--- src/rtl/wb_stage.sv ---
// Writeback stage: captures the MEM/WB payload, selects the write source and drives the register-file write port.
// Optional feature macro: WB_SUBWORD_LOAD_EN (byte/half load extraction with sign/zero extension).
module wb_stage #(
  parameter int DATA_W     = 32,
  parameter int REG_ADDR_W = 5,
  parameter int ZERO_REG   = 1,
  parameter int RETIRE_W   = 32
) (
  input  logic                  clk,
  input  logic                  rst_n,
  input  logic                  in_valid,
  output logic                  in_ready,
  input  logic                  hold,
  input  logic                  flush,
  input  logic [1:0]            wb_sel,
  input  logic                  rd_we,
  input  logic [REG_ADDR_W-1:0] rd_addr,
  input  logic [DATA_W-1:0]     data_from_alu,
  input  logic [DATA_W-1:0]     data_from_mem,
  input  logic [DATA_W-1:0]     pc_plus4,
  input  logic [DATA_W-1:0]     imm,
  input  logic [1:0]            mem_size,
  input  logic                  mem_unsigned,
  input  logic [1:0]            byte_off,
  output logic                  rf_we,
  output logic [REG_ADDR_W-1:0] rf_waddr,
  output logic [DATA_W-1:0]     rf_wdata,
  output logic                  out_valid,
  output logic [RETIRE_W-1:0]   retire_cnt
);

  logic                  w_capture;
  logic                  w_retire;
  logic                  w_zero_dest;
  logic [DATA_W-1:0]     w_load_data;
  logic [DATA_W-1:0]     w_sel_data;

  logic                  r_valid;
  logic                  r_we;
  logic [REG_ADDR_W-1:0] r_waddr;
  logic [DATA_W-1:0]     r_wdata;
  logic [RETIRE_W-1:0]   r_retire;

`ifdef WB_SUBWORD_LOAD_EN
  function automatic logic [DATA_W-1:0] f_load_extend(
    input logic [DATA_W-1:0] word,
    input logic [1:0]        size,
    input logic              is_unsigned,
    input logic [1:0]        off
  );
    logic [7:0]  v_byte;
    logic [15:0] v_half;
    logic [DATA_W-1:0] v_res;
    v_byte = word[{off, 3'b000} +: 8];
    v_half = word[{off[1], 4'b0000} +: 16];
    case (size)
      2'd0:    v_res = {{(DATA_W-8){v_byte[7] & ~is_unsigned}}, v_byte};
      2'd1:    v_res = {{(DATA_W-16){v_half[15] & ~is_unsigned}}, v_half};
      default: v_res = word;
    endcase
    return v_res;
  endfunction

  assign w_load_data = f_load_extend(data_from_mem, mem_size, mem_unsigned, byte_off);
`else
  logic w_unused_subword;
  assign w_unused_subword = ^{mem_size, mem_unsigned, byte_off};
  assign w_load_data      = data_from_mem;
`endif

  assign in_ready    = ~hold;
  assign w_capture   = in_valid & ~hold & ~flush;
  assign w_retire    = r_valid & ~hold;
  assign w_zero_dest = (ZERO_REG != 0) && (r_waddr == {REG_ADDR_W{1'b0}});

  // Write-source select; every encoding is defined so no X reaches the capture register
  always_comb begin
    w_sel_data = data_from_alu;
    case (wb_sel)
      2'd0:    w_sel_data = data_from_alu;
      2'd1:    w_sel_data = w_load_data;
      2'd2:    w_sel_data = pc_plus4;
      2'd3:    w_sel_data = imm;
      default: w_sel_data = data_from_alu;
    endcase
  end

  // Capture register and retire counter; hold freezes everything, flush only blocks capture
  always_ff @(posedge clk or negedge rst_n) begin
    if (!rst_n) begin
      r_valid  <= 1'b0;
      r_we     <= 1'b0;
      r_waddr  <= {REG_ADDR_W{1'b0}};
      r_wdata  <= {DATA_W{1'b0}};
      r_retire <= {RETIRE_W{1'b0}};
    end else if (!hold) begin
      if (w_capture) begin
        r_valid <= 1'b1;
        r_we    <= rd_we;
        r_waddr <= rd_addr;
        r_wdata <= w_sel_data;
      end else begin
        r_valid <= 1'b0;
      end
      if (w_retire) begin
        r_retire <= r_retire + RETIRE_W'(1);
      end
    end
  end

  assign rf_we      = r_valid & r_we & ~hold & ~w_zero_dest;
  assign rf_waddr   = r_waddr;
  assign rf_wdata   = r_wdata;
  assign out_valid  = r_valid;
  assign retire_cnt = r_retire;

endmodule

--- config.mk ---
export PLATFORM = ihp-sg13g2
export DESIGN_NAME = wb_stage
export DESIGN_NICKNAME = d
export VERILOG_FILES = /design/src/rtl/wb_stage.sv
export SDC_FILE = /design/constraint.sdc
export NUM_CORES = 1
export LEC_CHECK = 0
export BUFFER_PORTS_ARGS = -buffer_cell sg13g2_buf_2
export CORE_MARGIN = 18
export CORE_UTILIZATION = 47
export DETAILED_ROUTE_END_ITERATION = 8
export PLACE_DENSITY_LB_ADDON = 0.15
export SLEW_MARGIN = 10
export SYNTH_ARGS = -nofsm -noshare
export SYNTH_HDL_FRONTEND = slang
export SYNTH_SLANG_ARGS = --single-unit
export TNS_END_PERCENT = 30
--- constraint.sdc ---
create_clock -name clk -period 1.4 [get_ports clk]
set_input_delay 0.14 -clock clk [delete_from_list [all_inputs] [get_ports clk]]
set_output_delay 0.14 -clock clk [all_outputs]
set_load 0.01 [all_outputs]
After elaboration in Yosys (flattened, before gate mapping):

Index checks and enable logic that the tools add are counted.

* add/sub/neg operators: 1
* reductions and logical operators: 4
* bitwise logic cells: 9
* mux-type cells: 2
* equality and inequality tests: 3

Operator list (count)
* $pmux W32 S4: 1
* $add A32 B1 Y32 const B: 1
* $and A1 B1 Y1: 6
* $logic_not A5 Y1: 1
* $eq A2 B2 Y1 const B: 2
* $reduce_and A2 Y1: 2
* $not A1 Y1: 3
* $eq A2 B1 Y1 const B: 1
* $logic_not A2 Y1: 1
* $mux W1: 1

* bits in registers: 71
* output and inout bits: 72
* word-level logic and storage cells: 24

Longest topological paths before layout:

Gate-level depths: netlist of run 1.

* word-level depth: 4
* gate-level depth with buffers: 5
* mapped depth without buffers: 4

Worst setup path before layout of run 1:

No wires, ideal clock.

* path kind: register to register
* from: register r_retire[12] (netlist: retire_cnt[12])
* to: register r_retire[23] (netlist: retire_cnt[23])
* data arrival time: 988 ps
* cell stages (with the launch flop): 6
* path slack: 289 ps
* buffers on the path: 1
* data required time: 1276 ps
* library setup time: 124 ps
* cell sequence: dfrbpq_1 -> and4_1 -> and4_1 -> buf_2 -> nand4_1 -> xnor2_1

* cells in the longest elaborated chain, start to end: 1

RTL lines
* start: declaration: line 42 `logic [RETIRE_W-1:0] r_retire;`
* start signal: assignment: line 95 `r_retire <= {RETIRE_W{1'b0}};`
* start signal: assignment: line 106 `r_retire <= r_retire + RETIRE_W'(1);`
* $add A32 B1 Y32: line 106

No other way between the ends.
A chain may end at the register's enable or synchronous reset.

Final worst setup path of run 1:

* from: register r_retire[5] (netlist: retire_cnt[5])
* to: register r_retire[22] (netlist: retire_cnt[22])

Same word-level chain as after synthesis.

==> out/metrics.yaml, run 1 <==
maxCapViolations: 0
path_delay_family: "simple AND/OR/NAND/NOR gates"
clock-sinks: 71
endpoint_kind: "register"
hp-class: "input port to register"
dieWidth_um: 154
cts_tree: "done"
cts_max_level: 4
vias: 2889
layout.nets: 658
dr.first_iter.drc_count: 185
drv_fanout: 1
initial_core_util: 0.491
startpoint_type: "register"
dr.pass1.iters: 4
post_dp_cell_area_um2: 8720
synth_fp_nets: 393
io_buffers: 212
metal2_length_mm: 9.02
grtUsageTotal: 0.0920
cts.clk_slew.worst_paths_ns: 0.03
fin_tns_setup_ns: 0
critical_path_required_ns: 1.61
pwr_density_cell_nw_per_um2: 598
rsz0062_at_grt: "no"
cts_buffer_depth: 2
insertedDiodeCount: 0
p_leak_nw: 332
fmax_mhz: 791
syn_area_um2: 6540
dieArea_um2: 23700
syn-instance-count: 247
drive_gt1_frac: 0.468
path_cells: "nand4_1 -> nor4_2 -> buf_2 -> nand4_1 -> xnor2_1"
wl_metal4_um: 332
wirelength_mm: 16.2
worstPathMaxFanout: 8
maxSlewViolCount: 0
overflow: 0
relSlewSlack: 0.896
grt_max_degree: 17
dieHeight_um: 154
routabilityCongestion: 0.599
fin_crit_ns: 1.26
crit_buf_inv: 1
ys_seq_area_frac: 0.531
violations: "max-fanout violations"
ios: 218
area_delta_synth_final_pct: 41.7
fillCellCount: 588
slowest_stage: "nor4_2"
cts-root-buf: "buf_4"
hold_viol: 0
synth_warnings: 1
antenna_found_initial: 0
avgSynthCellArea_um2: 26.5
path_class: "register to register"
viasPerCell: 5.57
cts_made_buffers: 17
worst_pin_slew_ns: 0.262
status: "finished with violations"
avgRoutedWirePerCell_um: 31.2
fin_util: 0.696
hpwlAfterDp_mm: 13.5
critPathMostFrequentCell: "nand4_1"
drtAntennaViolNets: 0
route.metal3.wl_mm: 6.84
critical-path-max-stage-delay_ns: 0.27
finalSetupViolCount: 0
cts_resized: 0
grt_first_pass_wirelength_mm: 23.7
fin_skew_ns: 0.00445
finalCritPeriodShare: 0.903
num_rows: 30
synth-seq-cells: 71
grt_pass1_vias: 3207
ir_worst_vdd_mv: 6.21
route.top_layer_used: "Metal4"
taps: 0
route.detailed.drc: 0
worstPathArrival_ns: 1.47
core_area_um2: 13300
synth_cell_types: 23
stdcell_area_um2: 9280
clock_latency_ns: 0.33
==> cells in the final DEF, fill, tap and decap left out <==
cell type      count
and3_1             3
nor3_1             3
nand4_1           14
nand2_1            8
a21oi_1            1
buf_2            222
and4_1             4
mux4_1            32
nand3_1            9
buf_1             29
dlygate4sd3_1      7
nor4_1             1
inv_1             13
xor2_1             5
nor2_1             2
buf_4              1
buf_8             19
dfrbpq_1          71
mux2_1            37
nor4_2             1
nor2b_1            1
and2_1             6
xnor2_1           27
nand3b_1           1
a21o_1             1
o21ai_1            1
==> cell usage after synthesis (all sizes together) <==
cell     n  area, um^2
xnor2   27         392
o21ai    1        9.07
and2     6        54.4
nand3    9        81.6
a21o     1        12.7
nor3     3        27.2
dfrbpq  71        3480
and4     4        58.1
nand3b   1        12.7
nor4     2        32.7
mux4    32        1220
nor2     2        14.5
nand2    8        58.1
nor2b    1        9.07
buf     15         120
mux2    37         671
xor2     5        72.6
a21oi    1        9.07
inv      4        21.8
and3     3        38.1
nand4   14         152
==> power breakdown <==
group | internal, W | switching, W
clock | 0.000879 | 0.000556
sequential | 0.00313 | 0.000113
combinational | 0.000527 | 0.000350
==> what timing repair did <==
action / 4_1_cts / 5_1_grt
setup buffers: 0 / 0
endpoints found under the hold margin: 3 / 4
hold buffers: 3 / 4
==> metal layers <==
metal,vias up,GRT usage
Metal1,1565,-
Metal2,1278,0.243
Metal3,46,0.137
Metal4,0,0
Metal5,-,0
==> final cells by class <==
class                           count  area (um^2)  share of cell area
Clock buffer                       17          392              0.0423
Clock inverter                      9         49.0             0.00528
Inverter                            4         21.8             0.00235
Multi-Input combinational cell    157         2920               0.315
Sequential cell                    71         3480               0.375
Timing Repair Buffer              261         2410               0.260
==> worst register-to-register path: stages, from the launching register on <==
cell      delay [ns]
dfrbpq_1        0.22
nand4_1         0.19
nor4_2          0.27
buf_2           0.19
nand4_1         0.14
xnor2_1         0.12
==> final timing paths <==
path | cells past startpoint | slack (ns) | start | end
min in group asynchronous | 2 | 0.36 | rst_n | rf_wdata[1]$_DFFE_PN0P_
hold / removal | 2 | 0.03 | hold | out_valid$_DFFE_PN0N_
max in group asynchronous | 6 | 0.48 | rst_n | rf_wdata[24]$_DFFE_PN0P_
setup reg to reg | 5 | 0.14 | retire_cnt[5]$_DFFE_PN0P_ | retire_cnt[22]$_DFFE_PN0P_
setup / recovery | 5 | 0.14 | retire_cnt[5]$_DFFE_PN0P_ | retire_cnt[22]$_DFFE_PN0P_
hold reg to reg | 1 | 0.28 | retire_cnt[31]$_DFFE_PN0P_ | retire_cnt[31]$_DFFE_PN0P_
==> registers in the layout, indices dropped and copies added, names as in the netlist <==
| signal | flops |
|---|---|
| out_valid | 1 |
| r_we | 1 |
| retire_cnt | 32 |
| rf_waddr | 5 |
| rf_wdata | 32 |
==> cell families (layout without fill, tap and decap cells) <==
group                  Yosys count  in the layout  share of synthesized area
buffers and inverters           19            291                     0.0216
multiplexers                    69             69                      0.289
flip-flops                      71             71                      0.531
AND/OR/NAND/NOR                 53             53                     0.0823
XOR/XNOR                        32             32                     0.0710
AO/OA/AOI/OAI                    3              3                    0.00471
==> through the flow <==
step           hold WS (ns)  total power, W  instances  setup WS, ns
4_1_cts             0.00159         0.00557        515         0.113
5_1_grt              0.0161         0.00576        519        0.0220
3_5_place_dp          0.279         0.00414        486         0.126
3_3_place_gp          0.276         0.00412        485         0.167
2_1_floorplan         0.236         0.00364        247         0.289
6_report             0.0307         0.00555        519         0.136
Power figures use the tool's default switching activity.
==> run 2, diff against run 1 <==
- CORE_UTILIZATION: 47 -> 42
- clock period: 1.4 -> 1 ns (I/O delays scaled with it)
==> out/metrics.yaml, run 2 (synthesized netlist as in run 1, its figures left out) <==
rsz0062_at_grt: "yes"
grtUsageTotal: 0.0850
path_class: "register to register"
antenna_found_initial: 0
fmax_mhz: 886
cts_tree: "done"
cts.clk_slew.worst_paths_ns: 0.04
p_clk_frac: 0.265
worst_pin_slew_ns: 0.238
viasPerCell: 5.34
finalCritPeriodShare: 1.13
finalSetupViolCount: 21
critPathMostFrequentCell: "nand4_1"
final_common_cell: "buf_2"
drtAntennaViolNets: 0
vias: 3004
maxCapViolations: 0
route.detailed.drc: 0
slowest_stage: "nor4_2"
place_inst: 520
grt_util_metal4: 0.000881
whs_ns: 0.0870
grt_first_pass_wirelength_mm: 24.0
relSlewSlack: 0.905
overflow: 0
critical-path-max-stage-delay_ns: 0.20
drive_gt1_frac: 0.483
critical_path_required_ns: 1.22
power_frac_comb: 0.167
use_metal2: 0.219
grt_max_degree: 17
p_leak_nw: 403
dr.first_iter.drc_count: 130
grt_busiest_layer: "Metal2"
startpoint_type: "register"
worstPathMaxFanout: 4
dieHeight_um: 161
clock_latency_ns: 0.34
fin_tns_setup_ns: -1.92
avgRoutedWirePerCell_um: 28.8
hpwlAfterDp_mm: 13.6
cts_max_level: 4
dieWidth_um: 161
path_delay_family: "simple AND/OR/NAND/NOR gates"
pwr_density_cell_nw_per_um2: 813
stdcell_count: 563
core_area_um2: 15000
layout.nets: 696
endpoint_kind: "register"
routabilityCongestion: 0.603
area_delta_synth_final_pct: 49.4
layout_common_cells: "223 x buf_2, 62 x buf_1, 58 x dfrbpq_1"
status: "finished with violations"
io_buffers: 212
ir_worst_vdd_mv: 13.8
maxSlewViolCount: 0
grt_pass1_vias: 3330
hold_viol: 0
seqPwrFrac: 0.569
cts_buffer_depth: 2
hp-class: "input port to register"
cts-root-buf: "buf_4"
metal3_usage: 0.131
ios: 218
fin_skew_ns: 0.00680
dieArea_um2: 25900
num_rows: 32
p_int_w: 0.00647
initial_core_util: 0.435
worstPathArrival_ns: 1.35
dr.pass1.iters: 4
drv_fanout: 1
fin_crit_ns: 1.13
p_switching_w: 0.00147
crit_buf_inv: 2
clock-sinks: 71
insertedDiodeCount: 0
taps: 0
cts_made_buffers: 17
wirelength_mm: 16.2
ff2ff_setup_slack_ns: -0.13
switching_share: 0.185
path_cells: "nand4_1 -> buf_4 -> nor4_2 -> buf_1 -> nand4_1 -> xnor2_1"
violations: "max-fanout violations, negative setup slack"
layout_setup_ws_ns: -0.129
-- run 2: cell count changes in the layout (fill, tap and decap cells not counted), moves of 3 or more --
cell / before / now
buf_4: 1 / 4
buf_1: 29 / 62
dfrbpq_2: 0 / 13
buf_8: 19 / 26
dfrbpq_1: 71 / 58
-- run 2: per-layer routing --
metal,wire (um),up-vias
Metal4,135,0
Metal3,7010,16
Metal2,9070,1339
Metal5,0,-
Metal1,-,1649
-- run 2: worst paths after layout --
kind / startpoint / to / depth (start not counted)
setup reg to reg: retire_cnt[4]$_DFFE_PN0P_ / retire_cnt[22]$_DFFE_PN0P_ / 6
setup / recovery: retire_cnt[4]$_DFFE_PN0P_ / retire_cnt[22]$_DFFE_PN0P_ / 6
min in group asynchronous: rst_n / rf_wdata[29]$_DFFE_PN0P_ / 2
max in group asynchronous: rst_n / rf_waddr[2]$_DFFE_PN0P_ / 4
hold reg to reg: retire_cnt[31]$_DFFE_PN0P_ / retire_cnt[31]$_DFFE_PN0P_ / 1
hold / removal: hold / out_valid$_DFFE_PN0N_ / 3
-- run 2: power groups by stage --
stage / Combinational (W) / Clock (W) / Sequential [W]
3_5_place_dp: 0.00131 / 0 / 0.00456
4_1_cts: 0.00134 / 0.00215 / 0.00452
6_report: 0.00132 / 0.00210 / 0.00452
5_1_grt: 0.00142 / 0.00230 / 0.00455
2_1_floorplan: 0.000456 / 0 / 0.00465
3_3_place_gp: 0.00129 / 0 / 0.00455
-- run 2: stage by stage --
stage,instance area (um^2),util,total power (W),worst slack (ns)
6_report,9780,0.650,0.00794,-0.129
5_1_grt,9780,0.650,0.00827,-0.201
4_1_cts,9750,0.649,0.00801,-0.147
3_5_place_dp,9100,0.605,0.00587,-0.191
3_3_place_gp,9090,0.605,0.00584,-0.167
2_1_floorplan,6580,-,0.00511,-0.0443
-- run 2: cell type report --
| type | count | area (um^2) |
|---|---|---|
| fillers | 766 | 5260 |
| clock inverters | 9 | 49.0 |
| flip-flops and latches | 71 | 3500 |
| multi-input cells | 157 | 2940 |
| inverters | 4 | 21.8 |
| repair buffers | 299 | 2820 |
| clock buffers | 23 | 435 |
-- run 2: worst min-delay path: cells and delay by family --
family | cells | cell delay, ns
buffers and inverters | 2 | 0.16
AOI/OAI and AO/OA | 1 | 0.12
-- run 2: timing repair --
| action | 4_1_cts | 5_1_grt |
|---|---|---|
| pin swaps | 6 | 2 |
| endpoints found under the hold margin | 7 | 0 |
| endpoints found under the setup margin | 28 | 26 |
| setup buffers | 2 | 2 |
| gates resized for setup | 5 | 3 |
| cloned | 0 | 0 |
| hold buffers | 7 | 0 |
==> run 3, diff against run 2 <==
- CORE_ASPECT_RATIO: not set -> 1.5
- CORE_MARGIN: 18 -> not set
==> out/metrics.yaml, run 3 (synthesized netlist as in run 1, its figures left out) <==
num_rows: 40
metal3_usage: 0.130
layout_common_cells: "222 x buf_2, 58 x dfrbpq_1, 54 x buf_1"
grt_first_pass_wirelength_mm: 24.7
worstPathMaxFanout: 8
hpwlAfterDp_mm: 13.9
insertedDiodeCount: 0
critical_path_required_ns: 1.17
avgRoutedWirePerCell_um: 29.3
final_common_cell: "buf_2"
cts-root-buf: "buf_8"
pwr_density_cell_nw_per_um2: 915
fin_crit_ns: 1.11
dr.first_iter.drc_count: 116
dr.pass1.iters: 4
grt_pass1_vias: 3330
layout_setup_ws_ns: -0.108
worstPathArrival_ns: 1.28
finalSetupViolCount: 22
worst_pin_slew_ns: 0.221
ir_worst_vdd_mv: 21.4
finalCritPeriodShare: 1.11
cts_made_buffers: 17
drv_fanout: 1
wirelength_mm: 16.4
io_buffers: 212
drtAntennaViolNets: 0
relSlewSlack: 0.912
grt_util_metal4: 0
grt_max_degree: 17
fin_skew_ns: 0.00396
stdcell_count: 558
ios: 218
clock-sinks: 71
whs_ns: 0.0710
clock_latency_ns: 0.29
startpoint_type: "register"
path_class: "register to register"
cts.clk_slew.worst_paths_ns: 0.03
dieWidth_um: 137
overflow: 0
metal2_length_mm: 9.42
vias: 2942
violations: "max-fanout violations, negative setup slack"
grtUsageTotal: 0.0878
rsz0062_at_grt: "yes"
maxSlewViolCount: 0
dieHeight_um: 188
cts_buffer_depth: 2
viasPerCell: 5.27
area_delta_synth_final_pct: 55.2
dieArea_um2: 25700
power.total_w: 0.00929
antenna_found_initial: 0
use_metal2: 0.235
endpoint_kind: "register"
dp_slack_ns: -0.121
maxCapViolations: 0
initial_core_util: 0.427
drive_gt1_frac: 0.495
hold_viol: 0
status: "finished with violations"
routabilityCongestion: 0.616
wl_metal4_um: 163
cts_max_level: 4
p_leak_nw: 416
route.metal3.wl_mm: 6.76
grt_busiest_layer: "Metal2"
hp-class: "input port to async pin"
taps: 0
cts_tree: "done"
route.detailed.drc: 0
place_inst: 520
core_area_um2: 15300
fmax_mhz: 903
layout.nets: 691
## run 3: cell types whose count changed in the layout (fill, tap and decap cells not counted), sizes merged
cell,before,now
buf,315,311
dlygate4sd3,7,6
## run 3: worst max-delay path, stage by stage, from the launching register on
cell,delay [ns]
dfrbpq_2,0.18
nand4_1,0.17
nor4_2,0.20
buf_8,0.13
buf_8,0.08
nand4_1,0.11
xnor2_1,0.11
## run 3: repair_timing
action / CTS / global route
setup endpoints to repair: 24 / 28
hold buffers: 4 / 2
endpoints found under the hold margin: 4 / 2
pin swaps: 4 / 2
setup buffers: 0 / 0
gates resized for setup: 5 / 2
## run 3: stage by stage
step	util	instance area (um^2)	TNS (ns)
floorplan	-	6580	-0.410
global placement	0.600	9200	-1.23
detailed placement	0.600	9200	-1.61
CTS	0.661	10100	-1.79
global route	0.663	10200	-3.83
finish	0.663	10200	-1.35
## run 3: report_power, final
group	internal, W	switching [W]
clock	0.00248	0.000962
sequential	0.00439	0.000137
combinational	0.000790	0.000531
total	0.00766	0.00163
## run 3: path summary, 6_finish.rpt
check | from | end | slack, ns | cells after the start
worst max-delay path | retire_cnt[10]$_DFFE_PN0P_ | retire_cnt[18]$_DFFE_PN0P_ | -0.11 | 6
worst min-delay path | rst_n | retire_cnt[5]$_DFFE_PN0P_ | 0.07 | 1
worst max register to register | retire_cnt[10]$_DFFE_PN0P_ | retire_cnt[18]$_DFFE_PN0P_ | -0.11 | 6
worst min register to register | retire_cnt[31]$_DFFE_PN0P_ | retire_cnt[31]$_DFFE_PN0P_ | 0.28 | 1
max in group asynchronous | rst_n | rf_wdata[3]$_DFFE_PN0P_ | 0.63 | 3
min in group clk | flush | out_valid$_DFFE_PN0N_ | 0.11 | 4
## run 3: area by class of cell
type	count	area [um^2]
clock buffers	23	793
clock inverters	9	49.0
multi-input cells	157	2940
inverters	4	21.8
flip-flops and latches	71	3500
repair buffers	294	2850
fillers	725	5150
## run 3: layer usage
metal / up-vias / part of all wire
Metal1: 1642 / -
Metal2: 1261 / 0.58
Metal3: 39 / 0.41
Metal4: 0 / 0.010
Metal5: - / 0
